===== src/rtl/usb_fs_transmitter_if.sv =====
// Byte-stream handshake and line-side signals between the device controller
// (master) and the full-speed transmitter (slave).
interface usb_fs_transmitter_if;
  logic       start;
  logic [7:0] data_in;
  logic       data_valid;
  logic       data_last;
  logic       data_ready;
  logic       usb_dp;
  logic       usb_dn;
  logic       output_enable;
  logic       busy;
  logic       done;
  logic       underrun;

  modport master (
    output start, data_in, data_valid, data_last,
    input  data_ready, usb_dp, usb_dn, output_enable, busy, done, underrun
  );

  modport slave (
    input  start, data_in, data_valid, data_last,
    output data_ready, usb_dp, usb_dn, output_enable, busy, done, underrun
  );
endinterface


===== src/rtl/usb_fs_transmitter.sv =====
// USB full-speed packet transmitter: SYNC, LSB-first NRZI data with bit
// stuffing, SE0/SE0/J end-of-packet, then the pads are released.
module usb_fs_transmitter #(
  parameter int CLOCKS_PER_BIT = 4
) (
  input  logic                 clock48,
  input  logic                 reset,
  usb_fs_transmitter_if.slave  tx
);
  localparam int TW = (CLOCKS_PER_BIT > 1) ? $clog2(CLOCKS_PER_BIT) : 1;

  typedef enum logic [2:0] {IDLE, SYNC, DATA, STUFF, EOP_SE0, EOP_J} state_t;

  state_t        state_q, state_d;
  logic [TW-1:0] timer_q, timer_d;
  logic [2:0]    bit_cnt_q, bit_cnt_d;
  logic [3:0]    sent_q, sent_d;
  logic [7:0]    shift_q, shift_d;
  logic          last_q, last_d;
  logic          level_q, level_d;
  logic [2:0]    ones_q, ones_d;
  logic          abort_q, abort_d;
  logic          done_q, done_d;
  logic          underrun_q, underrun_d;

  logic          bit_end;
  logic          ready_c;
  logic          emit;
  logic          eop_pend;
  logic          starve;
  logic [7:0]    byte_v;
  logic [3:0]    sent_v;

  assign bit_end = (timer_q == TW'(CLOCKS_PER_BIT - 1));

  always_comb begin
    state_d    = state_q;
    timer_d    = '0;
    bit_cnt_d  = bit_cnt_q;
    sent_d     = sent_q;
    shift_d    = shift_q;
    last_d     = last_q;
    level_d    = level_q;
    ones_d     = ones_q;
    abort_d    = abort_q;
    done_d     = 1'b0;
    underrun_d = 1'b0;
    ready_c    = 1'b0;
    emit       = 1'b0;
    eop_pend   = 1'b0;
    starve     = 1'b0;
    byte_v     = shift_q;
    sent_v     = sent_q;

    if (state_q != IDLE) begin
      timer_d = bit_end ? '0 : timer_q + 1'b1;
    end

    case (state_q)
      IDLE: begin
        ready_c = tx.start & tx.data_valid;
        if (tx.start && tx.data_valid) begin
          state_d   = SYNC;
          shift_d   = tx.data_in;
          last_d    = tx.data_last;
          sent_d    = '0;
          bit_cnt_d = '0;
          level_d   = 1'b0;
          ones_d    = 3'd1;     // the closing K of SYNC counts as a one
          abort_d   = 1'b0;
        end
      end
      SYNC: begin
        if (bit_end) begin
          if (bit_cnt_q == 3'd7) begin
            emit = 1'b1;
          end else begin
            bit_cnt_d = bit_cnt_q + 3'd1;
            if (bit_cnt_q != 3'd6) level_d = ~level_q;
          end
        end
      end
      DATA: begin
        if (bit_end) begin
          // Byte boundary: the next byte may be loaded before a pending stuff bit.
          if (sent_q == 4'd8) begin
            if (last_q) begin
              eop_pend = 1'b1;
            end else begin
              ready_c = 1'b1;
              if (tx.data_valid) begin
                byte_v = tx.data_in;
                sent_v = '0;
                last_d = tx.data_last;
              end else begin
                starve = 1'b1;
              end
            end
          end
          if (starve) begin
            state_d   = EOP_SE0;
            bit_cnt_d = '0;
            abort_d   = 1'b1;
          end else if (ones_q == 3'd6) begin
            state_d = STUFF;
            level_d = ~level_q;
            ones_d  = '0;
            shift_d = byte_v;
            sent_d  = sent_v;
          end else if (eop_pend) begin
            state_d   = EOP_SE0;
            bit_cnt_d = '0;
          end else begin
            emit = 1'b1;
          end
        end
      end
      STUFF: begin
        if (bit_end) begin
          if (last_q && sent_q == 4'd8) begin
            state_d   = EOP_SE0;
            bit_cnt_d = '0;
          end else begin
            emit = 1'b1;
          end
        end
      end
      EOP_SE0: begin
        if (bit_end) begin
          if (bit_cnt_q == 3'd1) begin
            state_d = EOP_J;
            level_d = 1'b1;
          end else begin
            bit_cnt_d = bit_cnt_q + 3'd1;
          end
        end
      end
      EOP_J: begin
        if (bit_end) begin
          state_d    = IDLE;
          done_d     = ~abort_q;
          underrun_d = abort_q;
        end
      end
      default: state_d = IDLE;
    endcase

    // NRZI: a zero toggles the line, a one holds it.
    if (emit) begin
      state_d = DATA;
      level_d = byte_v[0] ? level_q : ~level_q;
      ones_d  = byte_v[0] ? ones_q + 3'd1 : 3'd0;
      shift_d = {1'b0, byte_v[7:1]};
      sent_d  = sent_v + 4'd1;
    end
  end

  always_ff @(posedge clock48) begin
    if (reset) begin
      state_q    <= IDLE;
      timer_q    <= '0;
      bit_cnt_q  <= '0;
      sent_q     <= '0;
      shift_q    <= '0;
      last_q     <= 1'b0;
      level_q    <= 1'b1;
      ones_q     <= '0;
      abort_q    <= 1'b0;
      done_q     <= 1'b0;
      underrun_q <= 1'b0;
    end else begin
      state_q    <= state_d;
      timer_q    <= timer_d;
      bit_cnt_q  <= bit_cnt_d;
      sent_q     <= sent_d;
      shift_q    <= shift_d;
      last_q     <= last_d;
      level_q    <= level_d;
      ones_q     <= ones_d;
      abort_q    <= abort_d;
      done_q     <= done_d;
      underrun_q <= underrun_d;
    end
  end

  assign tx.data_ready    = ready_c & ~reset;
  assign tx.output_enable = (state_q != IDLE);
  assign tx.busy          = (state_q != IDLE);
  assign tx.usb_dp        = (state_q == EOP_SE0) ? 1'b0 : level_q;
  assign tx.usb_dn        = (state_q == EOP_SE0) ? 1'b0 : ~level_q;
  assign tx.done          = done_q;
  assign tx.underrun      = underrun_q;
endmodule

===== src/flat_wrapper.sv =====
// flat-port wrapper written by rule: the top's interface ports become plain ports
module usb_fs_transmitter_flat 
#(
  parameter int CLOCKS_PER_BIT = 4
)
  (clock48, reset, tx_start, tx_data_in, tx_data_valid, tx_data_last, tx_data_ready, tx_usb_dp, tx_usb_dn, tx_output_enable, tx_busy, tx_done, tx_underrun);
  usb_fs_transmitter_if tx_i ();
  input  logic clock48;
  input  logic reset;
  input wire logic [$bits(tx_i.start)-1:0] tx_start;
  input wire logic [$bits(tx_i.data_in)-1:0] tx_data_in;
  input wire logic [$bits(tx_i.data_valid)-1:0] tx_data_valid;
  input wire logic [$bits(tx_i.data_last)-1:0] tx_data_last;
  output wire logic [$bits(tx_i.data_ready)-1:0] tx_data_ready;
  output wire logic [$bits(tx_i.usb_dp)-1:0] tx_usb_dp;
  output wire logic [$bits(tx_i.usb_dn)-1:0] tx_usb_dn;
  output wire logic [$bits(tx_i.output_enable)-1:0] tx_output_enable;
  output wire logic [$bits(tx_i.busy)-1:0] tx_busy;
  output wire logic [$bits(tx_i.done)-1:0] tx_done;
  output wire logic [$bits(tx_i.underrun)-1:0] tx_underrun;
  assign tx_i.start = tx_start;
  assign tx_i.data_in = tx_data_in;
  assign tx_i.data_valid = tx_data_valid;
  assign tx_i.data_last = tx_data_last;
  assign tx_data_ready = tx_i.data_ready;
  assign tx_usb_dp = tx_i.usb_dp;
  assign tx_usb_dn = tx_i.usb_dn;
  assign tx_output_enable = tx_i.output_enable;
  assign tx_busy = tx_i.busy;
  assign tx_done = tx_i.done;
  assign tx_underrun = tx_i.underrun;
  usb_fs_transmitter #(.CLOCKS_PER_BIT(CLOCKS_PER_BIT)) u_core (.clock48(clock48), .reset(reset), .tx(tx_i));
endmodule

===== config.mk =====
export PLATFORM = ihp-sg13g2
export DESIGN_NAME = usb_fs_transmitter_flat
export DESIGN_NICKNAME = d
export VERILOG_FILES = /design/src/rtl/usb_fs_transmitter_if.sv /design/src/rtl/usb_fs_transmitter.sv /design/src/flat_wrapper.sv
export SDC_FILE = /design/constraint.sdc
export NUM_CORES = 1
export LEC_CHECK = 0
export BUFFER_PORTS_ARGS = -buffer_cell sg13g2_buf_2
export CORE_MARGIN = 17
export CORE_UTILIZATION = 43
export CTS_CLUSTER_DIAMETER = 50
export CTS_CLUSTER_SIZE = 5
export DETAILED_ROUTE_END_ITERATION = 10
export SYNTH_ARGS = -nofsm -noshare
export SYNTH_HDL_FRONTEND = slang
export SYNTH_SLANG_ARGS = --single-unit

===== constraint.sdc =====
create_clock -name clock48 -period 3.6 [get_ports clock48]
set_input_delay 0.54 -clock clock48 [delete_from_list [all_inputs] [get_ports clock48]]
set_output_delay 0.54 -clock clock48 [all_outputs]
set_load 0.02 [all_outputs]

Word-level counts from Yosys, hierarchy flattened
Cells that the tools add are included.
{ "classes": {"n_mux": 97, "multipliers": 0, "reduce_logical": 19, "shift": 0, "n_eq_ne": 43, "n_div": 0, "bitwise": 9, "magnitude_cmp": 0, "addsub": 4} }
{ "op_table": {"columns": ["cell", "n"], "rows": [
  ["$mux W3", 26],
  ["$mux W8", 9],
  ["$mux W1", 40],
  ["$mux W4", 10],
  ["$ne A3 B1 Y1 const B", 10],
  ["$ne A2 B1 Y1 const B", 11],
  ["$reduce_and A11 Y1", 2],
  ["$pmux W3 S6", 1],
  ["$reduce_and A9 Y1", 2],
  ["$pmux W8 S2", 1],
  ["$pmux W3 S5", 1],
  ["$eq A3 B3 Y1 const B", 4],
  ["$ne A2 B2 Y1 const B", 5],
  ["$reduce_and A5 Y1", 2],
  ["$reduce_bool A5 Y1", 2],
  ["$ne A3 B2 Y1 const B", 3],
  ["$pmux W4 S2", 1],
  ["$reduce_and A4 Y1", 2],
  ["$mux W7", 1],
  ["$not A1 Y1", 7],
  ["$add A3 B1 Y3 const B", 2],
  ["$eq A3 B1 Y1 const B", 2],
  ["$eq A3 B2 Y1 const B", 2],
  ["$ne A3 B3 Y1 const B", 2],
  ["18 further kinds", 24]
]} }
{ "totals": {"word_cells": 185, "ramBits": 0, "n_memories": 0, "latchBits": 0, "romBits": 0, "register_bits": 28, "in_bits": 13} }

Depth between registers and ports, before layout
Gate-level depths: netlist (run 1).
{ "depth": {"word_depth": 11, "mapped_depth": 8, "depth_no_buf": 6} }

Worst setup path before layout (run 1)
Ideal clock, no wire load.
{ "synth_timing": {"kind": "input port to flip-flop", "start": "in tx_data_valid", "end": "reg u_core.ones_q[2]", "stages": 6, "arrival_ns": 1.443, "setup_slack_ns": 2.028, "cell_sequence": "and3_1 -> nand4_1 -> or4_1 -> a221oi_1 -> nand4_1 -> o21ai_1"} }
{ "synth_between": {"elab_chain_cells": 10, "word_cells_on_any_way": 22, "cone_classes": "eq/ne: 4; mux: 15; reduce/logical: 3"} }
{ "synth_lines": {"columns": ["element", "line", "text"], "rows": [
  ["start, declared", "flat_wrapper.sv:12", "input wire logic [$bits(tx_i.data_valid)-1:0] tx_data_valid;"],
  ["$mux W1", "usb_fs_transmitter.sv:91", "if (tx.data_valid) begin"],
  ["$mux W1", "usb_fs_transmitter.sv:87", "if (last_q) begin"],
  ["$mux W1", "usb_fs_transmitter.sv:86", "if (sent_q == 4'd8) begin"],
  ["$mux W1", "usb_fs_transmitter.sv:84", "if (bit_end) begin"],
  ["$mux W1", "usb_fs_transmitter.sv:59", "case (state_q)"],
  ["$mux W1", "usb_fs_transmitter.sv:100", "if (starve) begin"],
  ["$mux W1", "usb_fs_transmitter.sv:84", null],
  ["$pmux W1 S3", "usb_fs_transmitter.sv:59", null],
  ["$ne A3 B1 Y1 (no line), or another cell as far along", null, null],
  ["$reduce_and A5 Y1 (no line)", null, null],
  ["end signal, assigned", "usb_fs_transmitter.sv:179", "ones_q <= ones_d;"],
  ["end, declared", "usb_fs_transmitter.sv:21", "logic [2:0] ones_q, ones_d;"]
]} }
Parallel ways exist; a longest one is shown, timed or not. The select of a mux whose other input is x is not followed.
A chain may end at the register's enable or synchronous reset.

Worst setup path in the final report (run 1)
{ "layout_timing": {"start": "reg u_core.state_q[2]", "end": "out tx_data_ready"} }
{ "layout_between": {"elab_chain_cells": 3, "word_cells_on_any_way": 4, "cone_classes": "eq/ne: 1; mux: 1; bitwise: 1; reduce/logical: 1"} }
{ "layout_lines": {"columns": ["element", "line", "text"], "rows": [
  ["start, declared", "usb_fs_transmitter.sv:14", "state_t state_q, state_d;"],
  ["start signal, assigned", "usb_fs_transmitter.sv:172", "state_q <= state_d;"],
  ["$eq A3 B2 Y1 / $logic_not A3 Y1 (equally long branches)", "usb_fs_transmitter.sv:59", null],
  ["$pmux W1 S2 (*)", "usb_fs_transmitter.sv:59", null],
  ["$and A1 B1 Y1 (*)", "usb_fs_transmitter.sv:186", "assign tx.data_ready = ready_c & ~reset;"],
  ["end, declared", "flat_wrapper.sv:14", "output wire logic [$bits(tx_i.data_ready)-1:0] tx_data_ready;"]
]} }
Mark *: on every way between the ends. The rest lies on a longest branch, timed or not.

==> summary.txt, run 1 <==
Status: finished clean
Iter 0 DRT Violations: 169
Nets@finish: 336
Syn Area/Cell: 13.9 µm²
Fin. max-slew vios: 0
Worst-Margin Slew: 0.408 ns
Port buffer count: 19
Setup crit start kind: flip-flop
Worst Path Required: 3.06 ns
Global-route wire length before repair: 11,400 µm
Cells on worst reg2reg path: 10
Cts repair resizes: 0
Endpoint type of the worst setup path: output pin
GRT overflow: 0
Unrepaired setup endpoints after global routing: no
Synthesized cell area: 0.00374 mm²
CTS tree: done
Clock Skew: 0.00712 ns
Leak Pwr: 277 nW
Achievable clock frequency: 516 MHz
Period minus WS final: 1.94 ns
Gp weighted congestion: 0.486
Residual DRC: 0
R2r setup slk: 1.80 ns
Max-cap violations: 0
Num rows: 24
Pwr/cell area: 152 mW/mm²
Area of the multi-input gates: 0.00208 mm²
R2R Path Start: u_core.state_q[1]
Worst hold path class: reg2reg
Worst relative slew slack: 83.7%
Vias in the first global route: 1,879
Initial antenna violation count: 0
Synth Instances: 268
CTS Root Cell: buf_4
Final hold violation count: 0
Final core occ: 49.3%
Share of layout cells above drive strength 1: 9.66%
Post-Route WL: 7000 µm
Hold depth: 1
Top cell types by occurrence after synthesis: o21ai_1 (33), dfrbpq_1 (28), a21oi_1 (26)
Peak VDD IR: 1.60 mV
Synth Warn #: 1
Largest net degree at the start of global routing: 9
Synth cell types: 35
Fill count: 524
Vias: 1,972
CTS Buf Count: 5
Worst-skew pair later-pin latency: 0.20 ns
Die area: 0.0162 mm²
Worst EP arrival: 1.40 ns
Area contributors post-synth: dfrbpq_1 (37%), mux2_1 (8.3%), o21ai_1 (8.0%), a21oi_1 (6.3%), nand3_1 (4.1%)
Total Routing Usage GR: 6.28%
Register area: 0.00137 mm²
Hold_buf cts: 0
Maximum root-to-sink buffer count: 2
CORE AREA: 0.00840 mm²
Tap Cells: 0
Worst-path clk slew: 0.05 ns
Tcrit/Tclk final: 53.8%
Worst Hold End: u_core.tx.done
Yosys reg bits: 28
H-tree levels: 2
Crit Path Max Fanout: 8
Final HPWL DP: 5510 µm
Antenna Violating Nets Remaining: 0
Worst reg2reg endpoint: u_core.shift_q[4]
Post-synth top area cell: dfrbpq_1
Most numerous cell in the Yosys netlist: o21ai_1
Kind of critical path: reg2out
Sequential share of the synthesized area: 36.7%
TritonCTS Sinks: 28
Area grow syn2layout: 11.0%
Routed vias/inst: 6.14
Finish-stage setup viols: 0
Post-synth top area share: 36.7%
Post-CTS Setup Bufs: 0
Initial Util: 44.5%
Most used DFF post-synth: dfrbpq_1
Pre-antenna DRT Iters: 4
Die width: 127 µm
Hold_sp: u_core.abort_q
Pins over their fanout limit: 0
Ant diodes: 0
Final TNS setup: 0 ns
Per-cell routed wire length: 21.8 µm
Die height: 127 µm
Ports: 20
-- worst max-delay path by stage --
stage	startpoint	end	slack (ns)	cells past startpoint
2_1_floorplan	tx_data_valid	u_core.ones_q[2]	2.03	6
3_3_place_gp	tx_data_valid	u_core.ones_q[1]	1.71	7
3_5_place_dp	tx_data_valid	u_core.ones_q[1]	1.71	7
4_1_cts	u_core.state_q[1]	tx_data_ready	1.65	7
5_1_grt	u_core.state_q[2]	tx_data_ready	1.49	6
6_report	u_core.state_q[2]	tx_data_ready	1.66	6
-- worst max-delay path: stages, from the launching register on --
cell and delay (ns):
dfrbpq_1 0.20, buf_1 0.12, buf_1 0.16, nor3_2 0.17, nand3_1 0.29, a21oi_1 0.13
buf_2 0.13
-- placed cells by master, fill, tap and decap left out --
cell type / Yosys / layout
xnor2_1: 1 / 1
buf_4: 1 / 5
mux2_1: 17 / 17
nor2_1: 15 / 15
nand2_2: 1 / 1
a22oi_1: 4 / 4
o21ai_1: 33 / 33
nor4_1: 7 / 7
nand2b_1: 9 / 9
nand2_1: 16 / 16
nor3_2: 1 / 1
inv_2: 1 / 1
nor2_2: 1 / 1
nor3_1: 8 / 8
or3_1: 1 / 1
nor2b_1: 8 / 8
a21oi_1: 26 / 26
inv_1: 24 / 24
nor4_2: 1 / 1
nand3_1: 17 / 17
and2_1: 7 / 7
buf_1: 7 / 15
nand4_1: 4 / 4
nor2b_2: 1 / 1
dfrbpq_1: 28 / 28
buf_2: 3 / 19
and3_1: 3 / 3
tiehi: 1 / 28
a21oi_2: 1 / 1
a21o_1: 5 / 5
or4_1: 3 / 3
or2_1: 2 / 2
nand3b_1: 3 / 3
a221oi_1: 6 / 6
-- cells by family (layout without fill, tap and decap cells) --
family / Yosys count / count (layout) / share of synthesized area (%)
AOI/OAI and AO/OA: 75 / 75 / 19.9
xor gates and xnor gates: 1 / 1 / 0.389
buffers and inverters: 38 / 64 / 7.43
DFF: 28 / 28 / 36.7
muxes: 17 / 17 / 8.26
other: 1 / 28 / 0.194
and+or+nand+nor: 108 / 108 / 27.1
-- area by class of cell --
type                    instances  share of cell area (%)
multi-input cells             201                    50.2
flip-flops and latches         28                    33.1
repair buffers                 34                    6.78
tie cells                      28                    4.90
inverters                      25                    3.33
clock buffers                   5                    1.75
-- state kept, by name, indices dropped and copies added, names as in the netlist --
name,count
u_core.abort_q,1
u_core.bit_cnt_q,3
u_core.last_q,1
u_core.level_q,1
u_core.ones_q,3
u_core.sent_q,4
u_core.shift_q,8
u_core.state_q,3
u_core.timer_q,2
u_core.tx.done,1
u_core.tx.underrun,1
-- through the flow --
step	total power, mW	hold WS (ns)	cell area (µm²)	worst slack (ns)	std cells
final	0.629	0.291	4150	1.66	321
after global routing	0.657	0.328	4150	1.49	321
after CTS	0.635	0.300	4150	1.65	321
after detailed placement	0.517	0.286	4070	1.71	316
after global placement	0.516	0.284	4070	1.71	316
after floorplan	0.496	0.254	3930	2.03	295
-- per-layer routing --
layer | up-vias | wire length [µm] | track usage, %
Metal5 | - | 0 | 0
Metal2 | 862 | 3760 | 16.6
Metal1 | 1052 | - | -
Metal3 | 58 | 2960 | 9.36
Metal4 | 0 | 288 | 0
-- report_power, final --
part / switching [mW] / total [mW] / internal (mW)
logic: 0.0405 / 0.0720 / 0.0315
clock network: 0.0661 / 0.118 / 0.0515
registers: 0.00723 / 0.439 / 0.432
total: 0.114 / 0.629 / 0.515
Note: power is estimated with default switching activity, not from simulation.
==> run 2: changes to the inputs <==
==> constraint.sdc (replaced) <==
create_clock -name clock48 -period 1.55 [get_ports clock48]
set_input_delay 0.2325 -clock clock48 [delete_from_list [all_inputs] [get_ports clock48]]
set_output_delay 0.2325 -clock clock48 [all_outputs]
set_load 0.02 [all_outputs]
==> summary.txt, run 2 (synthesis gave the netlist of run 1 again) <==
Initial Util: 44.5% (unchanged)
Ports: 20 (unchanged)
Endpoint type of the worst setup path: flip-flop
Fin. max-slew vios: 0 (unchanged)
Residual DRC: 0 (unchanged)
Most frequent cells in the layout: o21ai_1 (33), buf_1 (32), tiehi (28)
Pre-antenna DRT Iters: 4 (unchanged)
Peak VDD IR: 2.04 mV (+28%)
Routed vias/inst: 6.04 (-1.7%)
Pwr/cell area: 337 mW/mm² (+120%)
Nets@finish: 358 (+6.5%)
Cells on worst reg2reg path: 7 (-3)
Final HPWL DP: 5540 µm (+0.58%)
Global-route wire length before repair: 11,400 µm (+0.51%)
Per-cell routed wire length: 20.7 µm (-4.9%)
Initial antenna violation count: 0 (unchanged)
Port buffer count: 19 (unchanged)
Die width: 127 µm (unchanged)
H-tree levels: 2 (unchanged)
Setup crit start kind: flip-flop
Status: finished clean
Tap Cells: 0 (unchanged)
Clock Skew: 0.00566 ns (-0.00146 ns)
Fill count: 506 (-3.4%)
Hold depth: 2 (+1)
Antenna Violating Nets Remaining: 0 (unchanged)
GRT overflow: 0 (unchanged)
CTS Buf Count: 5 (unchanged)
Final TNS setup: 0 ns (unchanged)
Vias: 2,072 (+5.1%)
Share of layout cells above drive strength 1: 11.1% (+1.4 points)
Area grow syn2layout: 16.2%
Worst-path clk slew: 0.05 ns (about the same)
Total Routing Usage GR: 6.20% (-0.077 points)
Max-cap violations: 0 (unchanged)
Period minus WS final: 1.46 ns
Commonest non-fill, non-tap cell in the layout: o21ai_1
Biggest register: u_core.shift_q
Pins over their fanout limit: 0 (unchanged)
CTS tree: done
Largest register FFs: 8 (unchanged)
Area of the multi-input gates: 0.00209 mm² (+0.52%)
Top Registers: u_core.shift_q (8), u_core.sent_q (4)
Worst EP arrival: 1.53 ns (+0.13 ns)
Achievable clock frequency: 685 MHz
TritonCTS Sinks: 28 (unchanged)
Die height: 127 µm (unchanged)
Gp weighted congestion: 0.488 (+0.41%)
Leak Pwr: 265 nW (-4.0%)
CTS Root Cell: buf_4
Worst hold path class: in2reg
Final hold violation count: 0 (unchanged)
Tcrit/Tclk final: 94.2%
Worst relative slew slack: 87.2% (+3.4 points)
Crit Path Max Fanout: 6 (-2)
Total Power: 1.46 mW (+130%)
CORE AREA: 0.00840 mm² (unchanged)
Largest net degree at the start of global routing: 9 (unchanged)
Worst-Margin Slew: 0.322 ns (-0.0854 ns)
Register area: 0.00137 mm² (+0.13%)
Maximum root-to-sink buffer count: 2 (unchanged)
Finish-stage setup viols: 0 (unchanged)
Num rows: 24 (unchanged)
Die area: 0.0162 mm² (unchanged)
Post-Route WL: 7120 µm (+1.6%)
Worst Path Required: 1.62 ns (-1.44 ns)
Worst-skew pair later-pin latency: 0.20 ns (about the same)
Final core occ: 51.7% (+2.3 points)
Unrepaired setup endpoints after global routing: yes
Kind of critical path: reg2reg
Vias in the first global route: 2,005 (+6.7%)
Ant diodes: 0 (unchanged)
Iter 0 DRT Violations: 120 (-29%)
-- run 2: final timing paths --
kind / startpoint / endpoint / slack, ns
max: u_core.timer_q[0] / u_core.ones_q[2] / 0.09
min: reset / u_core.sent_q[0] / 0.21
max reg2reg: u_core.timer_q[0] / u_core.ones_q[2] / 0.09
min reg2reg: u_core.abort_q / u_core.tx.done / 0.29
-- run 2: routing by layer --
layer	part of all wire [%]	vias up	track usage, %	routed length (µm)
Metal5	0	-	0	0
Metal4	6.9	0	0	494
Metal2	49	901	15.4	3510
Metal3	44	78	10.0	3110
Metal1	-	1093	-	-
-- run 2: repair_timing --
action | in CTS | in global routing
endpoints found under the setup margin | 0 | 9
hold buffers | 0 | 0
resized for setup | 0 | 3
setup buffers | 0 | 5
endpoints found under the hold margin | 0 | 0
-- run 2: metrics by stage --
stage | hold WS, ns | area (µm²) | setup slack [ns] | instances
5_1_grt | 0.199 | 4340 | -0.0238 | 343
3_5_place_dp | 0.279 | 4220 | 0.0187 | 333
4_1_cts | 0.202 | 4290 | 0.0824 | 338
2_1_floorplan | 0.254 | 3930 | 0.271 | 295
3_3_place_gp | 0.281 | 4220 | 0.0695 | 333
6_report | 0.212 | 4340 | 0.0901 | 343
-- run 2: final cells by class --
type	count	area share [%]
Timing Repair Buffer	56	10.7
Inverter	25	3.18
Tie cell	28	4.68
Clock buffer	5	1.67
Sequential cell	28	31.6
Multi-Input combinational cell	201	48.1
-- run 2: report_power, final --
group	internal (mW)	total, mW	switching [mW]
Sequential	1.00	1.02	0.0160
Clock	0.119	0.265	0.145
Combinational	0.0813	0.178	0.0969
Total	1.20	1.46	0.258
-- run 2: worst max-delay path, stage by stage, from the launching register on --
cell and delay [ns]:
dfrbpq_1 0.25, and3_1 0.19, nand4_1 0.20, or4_1 0.21, a221oi_1 0.17, buf_2 0.15, nand4_1 0.12, o21ai_1 0.05
==> run 3: changes to the inputs <==
--- a/config.mk
+++ b/config.mk
@@ -11,6 +11,7 @@
 export CTS_CLUSTER_DIAMETER = 50
 export CTS_CLUSTER_SIZE = 5
 export DETAILED_ROUTE_END_ITERATION = 10
+export PLACE_DENSITY = 0.64
 export SYNTH_ARGS = -nofsm -noshare
 export SYNTH_HDL_FRONTEND = slang
 export SYNTH_SLANG_ARGS = --single-unit
==> summary.txt, run 3 (synthesis gave the netlist of run 1 again) <==
Worst-Margin Slew: 0.328 ns (+0.00618 ns)
CORE AREA: 0.00840 mm² (unchanged)
H-tree levels: 2 (unchanged)
Routed vias/inst: 5.90 (-2.3%)
Pins over their fanout limit: 0 (unchanged)
Metal2 Resource Use GR: 16.5% (+1.2 points)
Unrepaired setup endpoints after global routing: no
Ports: 20 (unchanged)
Dpl cells: 332 (-0.30%)
Worst EP arrival: 1.52 ns (about the same)
Antenna Violating Nets Remaining: 0 (unchanged)
Max-cap violations: 0 (unchanged)
Num rows: 24 (unchanged)
Ant diodes: 0 (unchanged)
CTS Root Cell: buf_4
Pwr/cell area: 340 mW/mm² (+1.0%)
Nets@finish: 353 (-1.4%)
Maximum root-to-sink buffer count: 2 (unchanged)
Largest net degree at the start of global routing: 9 (unchanged)
Gp weighted congestion: 0.483 (-0.96%)
Seq pwr share: 69.7% (about the same)
Vias: 1,995 (-3.7%)
Slowest Stage Delay on Critical Path: 0.28 ns (+0.03 ns)
Period minus WS final: 1.45 ns (-0.00700 ns)
Global route hottest layer: Metal2
Share of layout cells above drive strength 1: 11.5% (+0.46 points)
Most frequent cells in the layout: o21ai_1 (33), dfrbpq_1 (28), tiehi (28)
Vias in the first global route: 1,987 (-0.90%)
Finish-stage setup viols: 0 (unchanged)
Achievable clock frequency: 688 MHz (+0.48%)
Non-Filler Instances: 338 (-1.5%)
Metal3 Use GR: 9.78% (-0.27 points)
Fill count: 553 (+9.3%)
Top Registers: u_core.shift_q (8), u_core.sent_q (4)
Clock Skew: 0.00472 ns (-0.000944 ns)
CTS Buf Count: 5 (unchanged)
Pre-antenna DRT Iters: 4 (unchanged)
Fin. max-slew vios: 0 (unchanged)
Post-Route WL: 7120 µm (about the same)
Crit Path Max Fanout: 8 (+2)
Die width: 127 µm (unchanged)
Per-cell routed wire length: 21.1 µm (+1.5%)
CTS tree: done
Final hold violation count: 0 (unchanged)
Port buffer count: 19 (unchanged)
Final TNS setup: 0 ns (unchanged)
Iter 0 DRT Violations: 136 (+13%)
GRT Metal4 Usage: 0% (unchanged)
Global-route wire length before repair: 11,800 µm (+3.2%)
CP max stage cell: dfrbpq_1
Pint: 1.20 mW (-0.41%)
Worst-skew pair later-pin latency: 0.19 ns (about the same)
Min Hold Slack: 0.216 ns (+0.00333 ns)
Worst relative slew slack: 86.9% (-0.25 points)
Sequence of cells on the critical path: nand4_1 -> nor4_1 -> a21o_1 -> nand4_1 -> a221oi_1 -> a221oi_1
Kind of critical path: reg2reg
Comb pwr share: 11.9% (-0.3 points)
Worst Path Required: 1.62 ns (about the same)
TritonCTS Sinks: 28 (unchanged)
Final core occ: 51.1% (-0.58 points)
Total Routing Usage GR: 6.38% (+0.18 points)
Net Sw Power: 0.261 mW (+1.3%)
GRT overflow: 0 (unchanged)
Clock power share: 18.4% (+0.3 points)
Commonest non-fill, non-tap cell in the layout: o21ai_1
Worst-path clk slew: 0.05 ns (about the same)
Delay-heaviest family, CP: simple AND/OR/NAND/NOR gates
Peak VDD IR: 2.11 mV (+3.6%)
Endpoint type of the worst setup path: flip-flop
Final HPWL DP: 5650 µm (+2.0%)
Tcrit/Tclk final: 93.7% (-0.45 points)
WP buf/inv: 0 (-1)
Area grow syn2layout: 14.9%
Biggest register: u_core.shift_q
Worst hold path class: in2reg
Largest register FFs: 8 (unchanged)
Die area: 0.0162 mm² (unchanged)
Die height: 127 µm (unchanged)
Setup crit start kind: flip-flop
Leak Pwr: 262 nW (-1.1%)
Total Power: 1.46 mW (-0.11%)
Status: finished clean
Switching share of power: 17.9% (+0.25 points)
Tap Cells: 0 (unchanged)
Initial antenna violation count: 0 (unchanged)
Residual DRC: 0 (unchanged)
Initial Util: 44.5% (unchanged)
==> run 3: cell type report <==
type	count	area, µm²	area share, %
multi-input cells	201	2090	48.7
flip-flops and latches	28	1370	32.0
repair buffers	51	417	9.72
tie cells	28	203	4.73
inverters	25	138	3.21
clock buffers	5	72.6	1.69
==> run 3: path summary, 6_finish.rpt <==
check	from	endpoint	slack [ns]	cells after the start
worst max register to register	u_core.state_q[0]	u_core.level_q	0.1	6
worst min register to register	u_core.abort_q	u_core.tx.done	0.28	1
worst max-delay path	u_core.state_q[0]	u_core.level_q	0.1	6
worst min-delay path	reset	u_core.sent_q[3]	0.22	2
==> run 3: per-stage QoR <==
stage / area (µm²) / worst slack (ns)
after global placement: 4200 / 0.0531
after global routing: 4290 / 0.00383
after CTS: 4270 / 0.0236
final: 4290 / 0.0971
after detailed placement: 4200 / 0.00611
after floorplan: 3930 / 0.271
==> run 3: what timing repair did <==
action,4_1_cts,5_1_grt
endpoints found under the setup margin,0,12
setup buffers,0,1
hold buffers,0,0
resized for setup,0,3
==> run 3: power groups by stage <==
stage                     registers, mW  clock network [mW]  logic, mW
after global routing               1.02               0.302      0.194
after global placement             1.03                   0      0.170
final                              1.02               0.268      0.174
after detailed placement           1.03                   0      0.172
after CTS                          1.02               0.281      0.172
after floorplan                    1.03                   0      0.125
==> run 3: worst reg2reg max path: stages (launching register included) <==
cell and delay (ns):
dfrbpq_1 0.28, nand4_1 0.20, nor4_1 0.21, a21o_1 0.19
nand4_1 0.20, a221oi_1 0.19, a221oi_1 0.06
==> run 3: per-layer routing <==
layer / up-vias / wire [µm]
Metal1: 1084 / -
Metal2: 882 / 3950
Metal3: 29 / 3050
Metal4: 0 / 115
Metal5: - / 0
